### src/rtl/fetch_ctrl.sv
// Instruction-fetch sequencer: owns the PC, drives IMEM and fills a one-entry valid/ready slot.
// Optional FETCH_PERF_EN adds saturating fetch_count/stall_count outputs.
module fetch_ctrl #(
    parameter int unsigned IMEM_DEPTH  = 256,
    parameter int unsigned INSTR_WIDTH = 32,
    parameter logic [31:0] RESET_PC    = 32'd0
) (
    input  logic                   clk,
    input  logic                   rst,
    input  logic                   start,
    input  logic                   halt_req,
    input  logic                   redirect_valid,
    input  logic [31:0]            redirect_pc,
    output logic [31:0]            imem_addr,
    input  logic [INSTR_WIDTH-1:0] imem_instr,
    output logic                   out_valid,
    input  logic                   out_ready,
    output logic [INSTR_WIDTH-1:0] out_instr,
    output logic [31:0]            out_pc,
    output logic                   fault,
`ifdef FETCH_PERF_EN
    output logic [31:0]            fetch_count,
    output logic [31:0]            stall_count,
`endif
    output logic [1:0]             state
);

    localparam logic [1:0] S_IDLE  = 2'd0;
    localparam logic [1:0] S_RUN   = 2'd1;
    localparam logic [1:0] S_HALT  = 2'd2;
    localparam logic [1:0] S_FAULT = 2'd3;

    localparam logic [31:0] DEPTH = 32'(IMEM_DEPTH);

    logic [31:0] pc;
    logic        slot_free;
    logic        in_range;
    logic        fetch_en;

    assign imem_addr = pc;
    assign slot_free = !out_valid || out_ready;
    assign in_range  = pc < DEPTH;
    // halt_req suppresses the fetch in the same cycle it moves RUN to HALT
    assign fetch_en  = (state == S_RUN) && slot_free && !redirect_valid
                       && !halt_req && in_range;

    always_ff @(posedge clk or posedge rst) begin
        if (rst) begin
            state     <= S_IDLE;
            pc        <= RESET_PC;
            out_valid <= 1'b0;
            out_instr <= '0;
            out_pc    <= '0;
            fault     <= 1'b0;
        end else begin
            case (state)
                S_IDLE: begin
                    if (start)
                        state <= S_RUN;
                end
                S_RUN: begin
                    if (halt_req) begin
                        state <= S_HALT;
                    end else if (!redirect_valid && slot_free && !in_range) begin
                        state <= S_FAULT;
                        fault <= 1'b1;
                    end
                end
                S_HALT: begin
                    if (start && !halt_req)
                        state <= S_RUN;
                end
                default: ;
            endcase

            if (state == S_FAULT) begin
                out_valid <= 1'b0;
            end else if (redirect_valid) begin
                pc        <= redirect_pc;
                out_valid <= 1'b0;
            end else if (fetch_en) begin
                out_instr <= imem_instr;
                out_pc    <= pc;
                out_valid <= 1'b1;
                pc        <= pc + 32'd1;
            end else if (out_ready) begin
                out_valid <= 1'b0;
            end
        end
    end

`ifdef FETCH_PERF_EN
    always_ff @(posedge clk or posedge rst) begin
        if (rst) begin
            fetch_count <= '0;
            stall_count <= '0;
        end else begin
            if (fetch_en && fetch_count != '1)
                fetch_count <= fetch_count + 32'd1;
            if (state == S_RUN && out_valid && !out_ready && stall_count != '1)
                stall_count <= stall_count + 32'd1;
        end
    end
`endif

endmodule

### config.mk
export PLATFORM = ihp-sg13g2
export DESIGN_NAME = fetch_ctrl
export DESIGN_NICKNAME = d
export VERILOG_FILES = /design/src/rtl/fetch_ctrl.sv
export SDC_FILE = /design/constraint.sdc
export NUM_CORES = 1
export LEC_CHECK = 0
export BUFFER_PORTS_ARGS = -buffer_cell sg13g2_buf_2
export CAP_MARGIN = 20
export CELL_PAD_IN_SITES_DETAIL_PLACEMENT = 2
export CELL_PAD_IN_SITES_GLOBAL_PLACEMENT = 2
export CORE_MARGIN = 20
export CORE_UTILIZATION = 34
export DETAILED_ROUTE_END_ITERATION = 12
export PLACE_DENSITY = 0.94
export SYNTH_ARGS = -nofsm -noshare
export SYNTH_HDL_FRONTEND = slang
export SYNTH_SLANG_ARGS = --single-unit
### constraint.sdc
create_clock -name clk -period 2.8 [get_ports clk]
set_input_delay 0.56 -clock clk [delete_from_list [all_inputs] [get_ports clk]]
set_output_delay 0.56 -clock clk [all_outputs]
set_load 0.02 [all_outputs]
==> results.sh, run 1 <==
export IMPL_critical_path_top_delay_family="buffers and inverters"
export IMPL_critPathRequiredTime_ns=2.97
export IMPL_die_h_um=186
export IMPL_rows=37
export IMPL_synth_top_flop_cell="dfrbpq_1"
export IMPL_area_growth_pct=33.8
export IMPL_period_minus_slack_ns=1.81
export IMPL_grt_max_degree=17
export IMPL_p_clk_frac=0.313
export IMPL_cp_start_kind="primary input"
export IMPL_hold_path_class="reg2reg"
export IMPL_worst_endpoint_arrival_ns=1.98
export IMPL_ys_warnings_count=1
export IMPL_vdd_drop_max_v=0.00528
export IMPL_cts_setup_buffers=0
export IMPL_synth_commonest_cells="dfrbpq_1 (100), mux2_1 (62), nor2b_1 (26)"
export IMPL_dpl_cell_area_um2=8910
export IMPL_gp_congestion=0.559
export IMPL_p_seq_frac=0.561
export IMPL_nFillCells=1245
export IMPL_drcViolationCount=0
export IMPL_fin_crit_sh=0.647
export IMPL_layout_nets=572
export IMPL_vias=2915
export IMPL_cts_made_buffers=17
export IMPL_netSwitchingFraction=0.204
export IMPL_cp_slowest_cell="nand4_1"
export IMPL_grt_overflow=0
export IMPL_final_setup_skew_ns=0.00912
export IMPL_clk_latency_ns=0.30
export IMPL_ys_ff_latch=100
export IMPL_whs_path_depth=1
export IMPL_power_switching_mw=0.852
export IMPL_outcome="finished, violations left"
export IMPL_first_pass_iters=4
export IMPL_syn_num_nets=361
export IMPL_viasPerCell=5.69
export IMPL_grt_use_total=0.0725
export IMPL_syn_mean_instance_area_um2=25.0
export IMPL_final_max_slew_viol_count=0
export IMPL_cts_tree="built"
export IMPL_critPathKind="in2reg"
export IMPL_critical_path_max_fanout=8
export IMPL_clk_pin_slew_worst_paths_ns=0.03
export IMPL_path_cells="buf_2, nor2_1, nand4_1, nor3_2, buf_1, buf_1, buf_1, nor2b_1"
export IMPL_slowest_delay_ns=0.29
export IMPL_r2r_cells=7
export IMPL_n_antenna_cell=0
export IMPL_stdcell_area_um2=9720
export IMPL_postRouteAntennaNets=0
export IMPL_wl_per_cell_um=36.8
export IMPL_grt_pass1_vias=3306
export IMPL_cp_depth=8
export IMPL_cts_sinks=100
export IMPL_cts_root_buffer="buf_8"
export IMPL_synth_most_common_cell="dfrbpq_1"
export IMPL_cellInternalPower_mw=3.33
export IMPL_rsz0062_at_grt="no"
export IMPL_yosysSeqAreaShare=0.674
export IMPL_tightest_slew_ns=0.312
export IMPL_p_leak_nw=725
export IMPL_drtIter0Drc=111
export IMPL_ys_types=26
export IMPL_max_freq_mhz=552
export IMPL_drv_cap=0
export IMPL_die_w_um=186
export IMPL_endpoint_kind="flip-flop"
export IMPL_fin_tns_setup_ns=0
export IMPL_ctsResizeCount=0
export IMPL_ios=170
export IMPL_holdBufCountCts=0
export IMPL_dieArea_um2=34700
export IMPL_nWellTaps=0
export IMPL_wl_um=18800
export IMPL_power_density_nw_per_um2=430
export IMPL_floorplan_initialDensity=0.356
export IMPL_synth_top_area_cell="dfrbpq_1"
export IMPL_synthCells=291
export IMPL_core_area_um2=20400
export IMPL_hold_viol=0
export IMPL_antenna_found_initial=0
export IMPL_clockBufferDepth=2
export IMPL_synth_area_leaders="dfrbpq_1 (67%), mux2_1 (15%), nor2b_1 (3.2%)"
export IMPL_violations="fanout limit"
export IMPL_layout_drive_gt1_share=0.373
export IMPL_grt_pass1_wl_um=27200
export IMPL_synth_top_area_frac=0.674
export IMPL_drv_fanout=1
export IMPL_h_tree_depth=4
export IMPL_crit_top_cell="buf_1"
export IMPL_hpwl_um=15100
export IMPL_io_buffers=169
export IMPL_critPathBufInv=4
export IMPL_timing_slew_headroom=0.876
export IMPL_p_comb_frac=0.126
export IMPL_netlist_area_um2=7260
export IMPL_setup_viol=0
-- power by group through the flow --
| stage | Sequential, mW | Combinational (mW) | Clock (mW) |
|---|---|---|---|
| 6_report | 2.35 | 0.526 | 1.31 |
| 5_1_grt | 2.37 | 0.566 | 1.39 |
| 4_1_cts | 2.35 | 0.538 | 1.34 |
| 3_5_place_dp | 2.37 | 0.535 | 0 |
| 3_3_place_gp | 2.35 | 0.518 | 0 |
| 2_1_floorplan | 2.45 | 0.158 | 0 |
-- final timing paths --
path                               from       endpoint  slack (ns)
min reg2reg                  out_pc[15]     out_pc[15]        0.27
max                            halt_req     out_pc[12]        0.99
min                          out_pc[15]     out_pc[15]        0.27
min in group asynchronous           rst  out_instr[18]        0.54
max reg2reg                imem_addr[8]     out_pc[12]        0.99
max in group asynchronous           rst  imem_addr[20]        1.49
-- cells by family (layout without fill, tap and decap cells) --
logic type / after synthesis / in the layout / share of synthesized area
flip-flops: 100 / 100 / 0.674
AO/OA/AOI/OAI: 19 / 19 / 0.0272
buffers and inverters: 20 / 241 / 0.0265
multiplexers: 62 / 62 / 0.155
AND/OR/NAND/NOR: 90 / 90 / 0.117
-- flip-flops by register name, indices dropped and copies added, names as in the netlist --
signal	flops
state	2
fault	1
imem_addr	32
out_pc	32
out_instr	32
out_valid	1
-- metal layers --
layer	routed length (um)	up-vias	share of wire	GRT usage
Metal4	53	0	0.0028	0
Metal2	10400	1376	0.55	0.186
Metal5	0	-	0	0
Metal3	8360	16	0.44	0.112
Metal1	-	1523	-	-
-- layout make-up --
cell class,count,area (um^2),area share
flip-flops and latches,100,4900,0.504
multi-input cells,171,2170,0.224
repair buffers,205,1790,0.185
clock buffers,17,749,0.0771
clock inverters,12,65.3,0.00672
inverters,7,38.1,0.00392
-- placed cells by master (no fill, tap or decap), drive strengths merged, types with 5 or more instances in the layout --
cell / n
nor2: 20
nor2b: 26
nor4: 11
inv: 19
a21oi: 7
nor3: 5
and2: 5
mux2: 62
dfrbpq: 100
buf: 222
nand2: 8
-- per-stage QoR --
stage / setup WS [ns] / hold slack, ns / std cells / power (mW) / util
after floorplan: 0.310 / 0.319 / 291 / 2.61 / -
after global placement: 0.821 / 0.265 / 483 / 2.87 / 0.436
after detailed placement: 0.689 / 0.267 / 483 / 2.90 / 0.436
after CTS: 0.952 / 0.279 / 512 / 4.23 / 0.476
after global routing: 0.747 / 0.286 / 512 / 4.32 / 0.476
final: 0.987 / 0.274 / 512 / 4.18 / 0.476
(Power assumes the default switching activity.)
==> run 2: changes to the inputs <==
CORE_UTILIZATION = 30   (was 34)
PLACE_DENSITY = 0.88   (was 0.94)
clock period = 1.5 ns   (was 2.8 ns; I/O delays follow)
==> run 2 against run 1 <==
  * First-iteration DRC count decreased by 23%
  * Sequential power increased by 86%
  * The flow still finishes with violations (fanout limit)
  * Combinational power increased by 92%
  * Total power increased by 87%
  * Sequential share of layout area decreased by 1.1 points
  * Core utilization decreased by 5.2 points
  * Setup slack got worse by 0.92 ns
  * Critical path depth decreased by 1
==> results.sh, run 2 (synthesis results as in run 1) <==
export IMPL_p_seq_frac=0.560
export IMPL_gp_congestion=0.617
export IMPL_final_max_slew_viol_count=0
export IMPL_cts_sinks=100
export IMPL_antenna_found_initial=0
export IMPL_vdd_drop_max_v=0.0100
export IMPL_cp_slowest_cell="dfrbpq_1"
export IMPL_fin_tns_setup_ns=0
export IMPL_postRouteAntennaNets=0
export IMPL_period_minus_slack_ns=1.44
export IMPL_cp_start_kind="flip-flop"
export IMPL_nWellTaps=0
export IMPL_io_buffers=169
export IMPL_final_common_cell="buf_2"
export IMPL_n_antenna_cell=0
export IMPL_cts_tree="built"
export IMPL_cellInternalPower_mw=6.23
export IMPL_routed_wl_metal3_um=8280
export IMPL_grt_pass1_vias=3402
export IMPL_grt_max_degree=17
export IMPL_worst_endpoint_arrival_ns=1.62
export IMPL_core_area_um2=23400
export IMPL_clk_pin_slew_worst_paths_ns=0.03
export IMPL_grt_use_total=0.0648
export IMPL_critPathRequiredTime_ns=1.69
export IMPL_dpl_cell_area_um2=9070
export IMPL_dieArea_um2=38300
export IMPL_fin_crit_sh=0.957
export IMPL_viasPerCell=5.58
export IMPL_hold_viol=0
export IMPL_critical_path_max_fanout=8
export IMPL_mostFrequentLayoutCells="buf_2 (174), dfrbpq_1 (100), mux2_1 (62), buf_1 (40), nor2b_1 (26)"
export IMPL_clockBufferDepth=2
export IMPL_setup_viol=0
export IMPL_drv_cap=0
export IMPL_wl_per_cell_um=34.9
export IMPL_vias=2940
export IMPL_drtIter0Drc=86
export IMPL_final_setup_skew_ns=0.0156
export IMPL_metal2_length_um=10100
export IMPL_grt_overflow=0
export IMPL_grt_pass1_wl_um=27200
export IMPL_nFillCells=1478
export IMPL_power_density_nw_per_um2=786
export IMPL_endpoint_kind="flip-flop"
export IMPL_tightest_slew_ns=0.246
export IMPL_cp_depth=7
export IMPL_r2r_cells=7
export IMPL_timing_slew_headroom=0.902
export IMPL_cts_made_buffers=17
export IMPL_layout_nets=587
export IMPL_max_freq_mhz=696
export IMPL_stdcell_area_um2=9940
export IMPL_netSwitchingFraction=0.203
export IMPL_floorplan_initialDensity=0.310
export IMPL_first_pass_iters=4
export IMPL_critPathBufInv=3
export IMPL_holdBufCountCts=0
export IMPL_rows=40
export IMPL_die_w_um=196
export IMPL_path_cells="nor4_2, nand4_1, buf_1, nor3_2, buf_8, buf_2, mux2_1"
export IMPL_p_leak_nw=904
export IMPL_clk_latency_ns=0.31
export IMPL_critical_path_top_delay_family="simple AND/OR/NAND/NOR gates"
export IMPL_power_switching_mw=1.58
export IMPL_critPathKind="reg2reg"
export IMPL_cts_root_buffer="buf_8"
export IMPL_slowest_delay_ns=0.21
export IMPL_hold_path_class="in2reg"
export IMPL_ios=170
export IMPL_p_comb_frac=0.129
export IMPL_outcome="finished, violations left"
export IMPL_drcViolationCount=0
export IMPL_total_power_mw=7.81
export IMPL_h_tree_depth=4
export IMPL_die_h_um=196
export IMPL_p_clk_frac=0.310
export IMPL_maxUsedRoutingLayer="Metal4"
export IMPL_layout_drive_gt1_share=0.387
export IMPL_whs_path_depth=2
export IMPL_area_growth_pct=36.8
export IMPL_drv_fanout=1
export IMPL_metal4_length_um=17
export IMPL_hpwl_um=15100
export IMPL_violations="fanout limit"
export IMPL_wl_um=18400
-- run 2: cell count changes in the layout (fill, tap and decap cells not counted) --
cell	delta
buf_8	+5
buf_1	+4
buf_2	+5
inv_2	+1
inv_1	-1
buf_4	+1
nor4_1	-1
nor4_2	+1
-- run 2: cell type report --
type | instances | area [um^2] | area share
Multi-Input combinational cell | 171 | 2180 | 0.220
Clock buffer | 17 | 749 | 0.0754
Sequential cell | 100 | 4900 | 0.493
Inverter | 7 | 39.9 | 0.00402
Timing Repair Buffer | 220 | 2000 | 0.201
Clock inverter | 12 | 65.3 | 0.00657
-- run 2: routing by layer --
layer   track usage  vias to the layer above
Metal4            0                        0
Metal5            0                        -
Metal3        0.105                        8
Metal2        0.160                     1376
Metal1            -                     1556
-- run 2: final timing paths --
path,startpoint,end,slack [ns]
max,imem_addr[29],out_instr[13],0.06
min,imem_instr[22],out_instr[22],0.18
max reg2reg,imem_addr[29],out_instr[13],0.06
min reg2reg,out_pc[22],out_pc[22],0.27
max in group asynchronous,rst,out_pc[29],0.78
min in group asynchronous,rst,out_instr[13],0.39
-- run 2: timing repair --
item	4_1_cts	5_1_grt
setup buffers	0	3
hold endpoints to repair	0	0
endpoints found under the setup margin	0	6
resized for setup	0	5
-- run 2: worst reg2reg max path, delay by kind of cell (launching register included) --
family / cells / stage delay, ns
flops: 1 / 0.21
buf+inv: 3 / 0.41
mux: 1 / 0.19
simple gates: 3 / 0.52
-- run 2: power by group through the flow --
stage | sequential (mW) | combinational, mW | clock [mW]
floorplan | 4.57 | 0.295 | 0
global placement | 4.39 | 0.999 | 0
detailed placement | 4.42 | 1.02 | 0
CTS | 4.38 | 1.03 | 2.47
global route | 4.42 | 1.08 | 2.57
finish | 4.38 | 1.01 | 2.42
-- run 2: stage by stage --
step | cells | utilization | setup WS (ns) | hold WS, ns
6_report | 527 | 0.424 | 0.0642 | 0.184
5_1_grt | 527 | 0.424 | -0.0101 | 0.135
4_1_cts | 524 | 0.422 | 0.0278 | 0.166
3_5_place_dp | 495 | 0.387 | -0.0267 | 0.268
3_3_place_gp | 495 | 0.387 | 0.0594 | 0.265
2_1_floorplan | 291 | - | 0.118 | 0.319
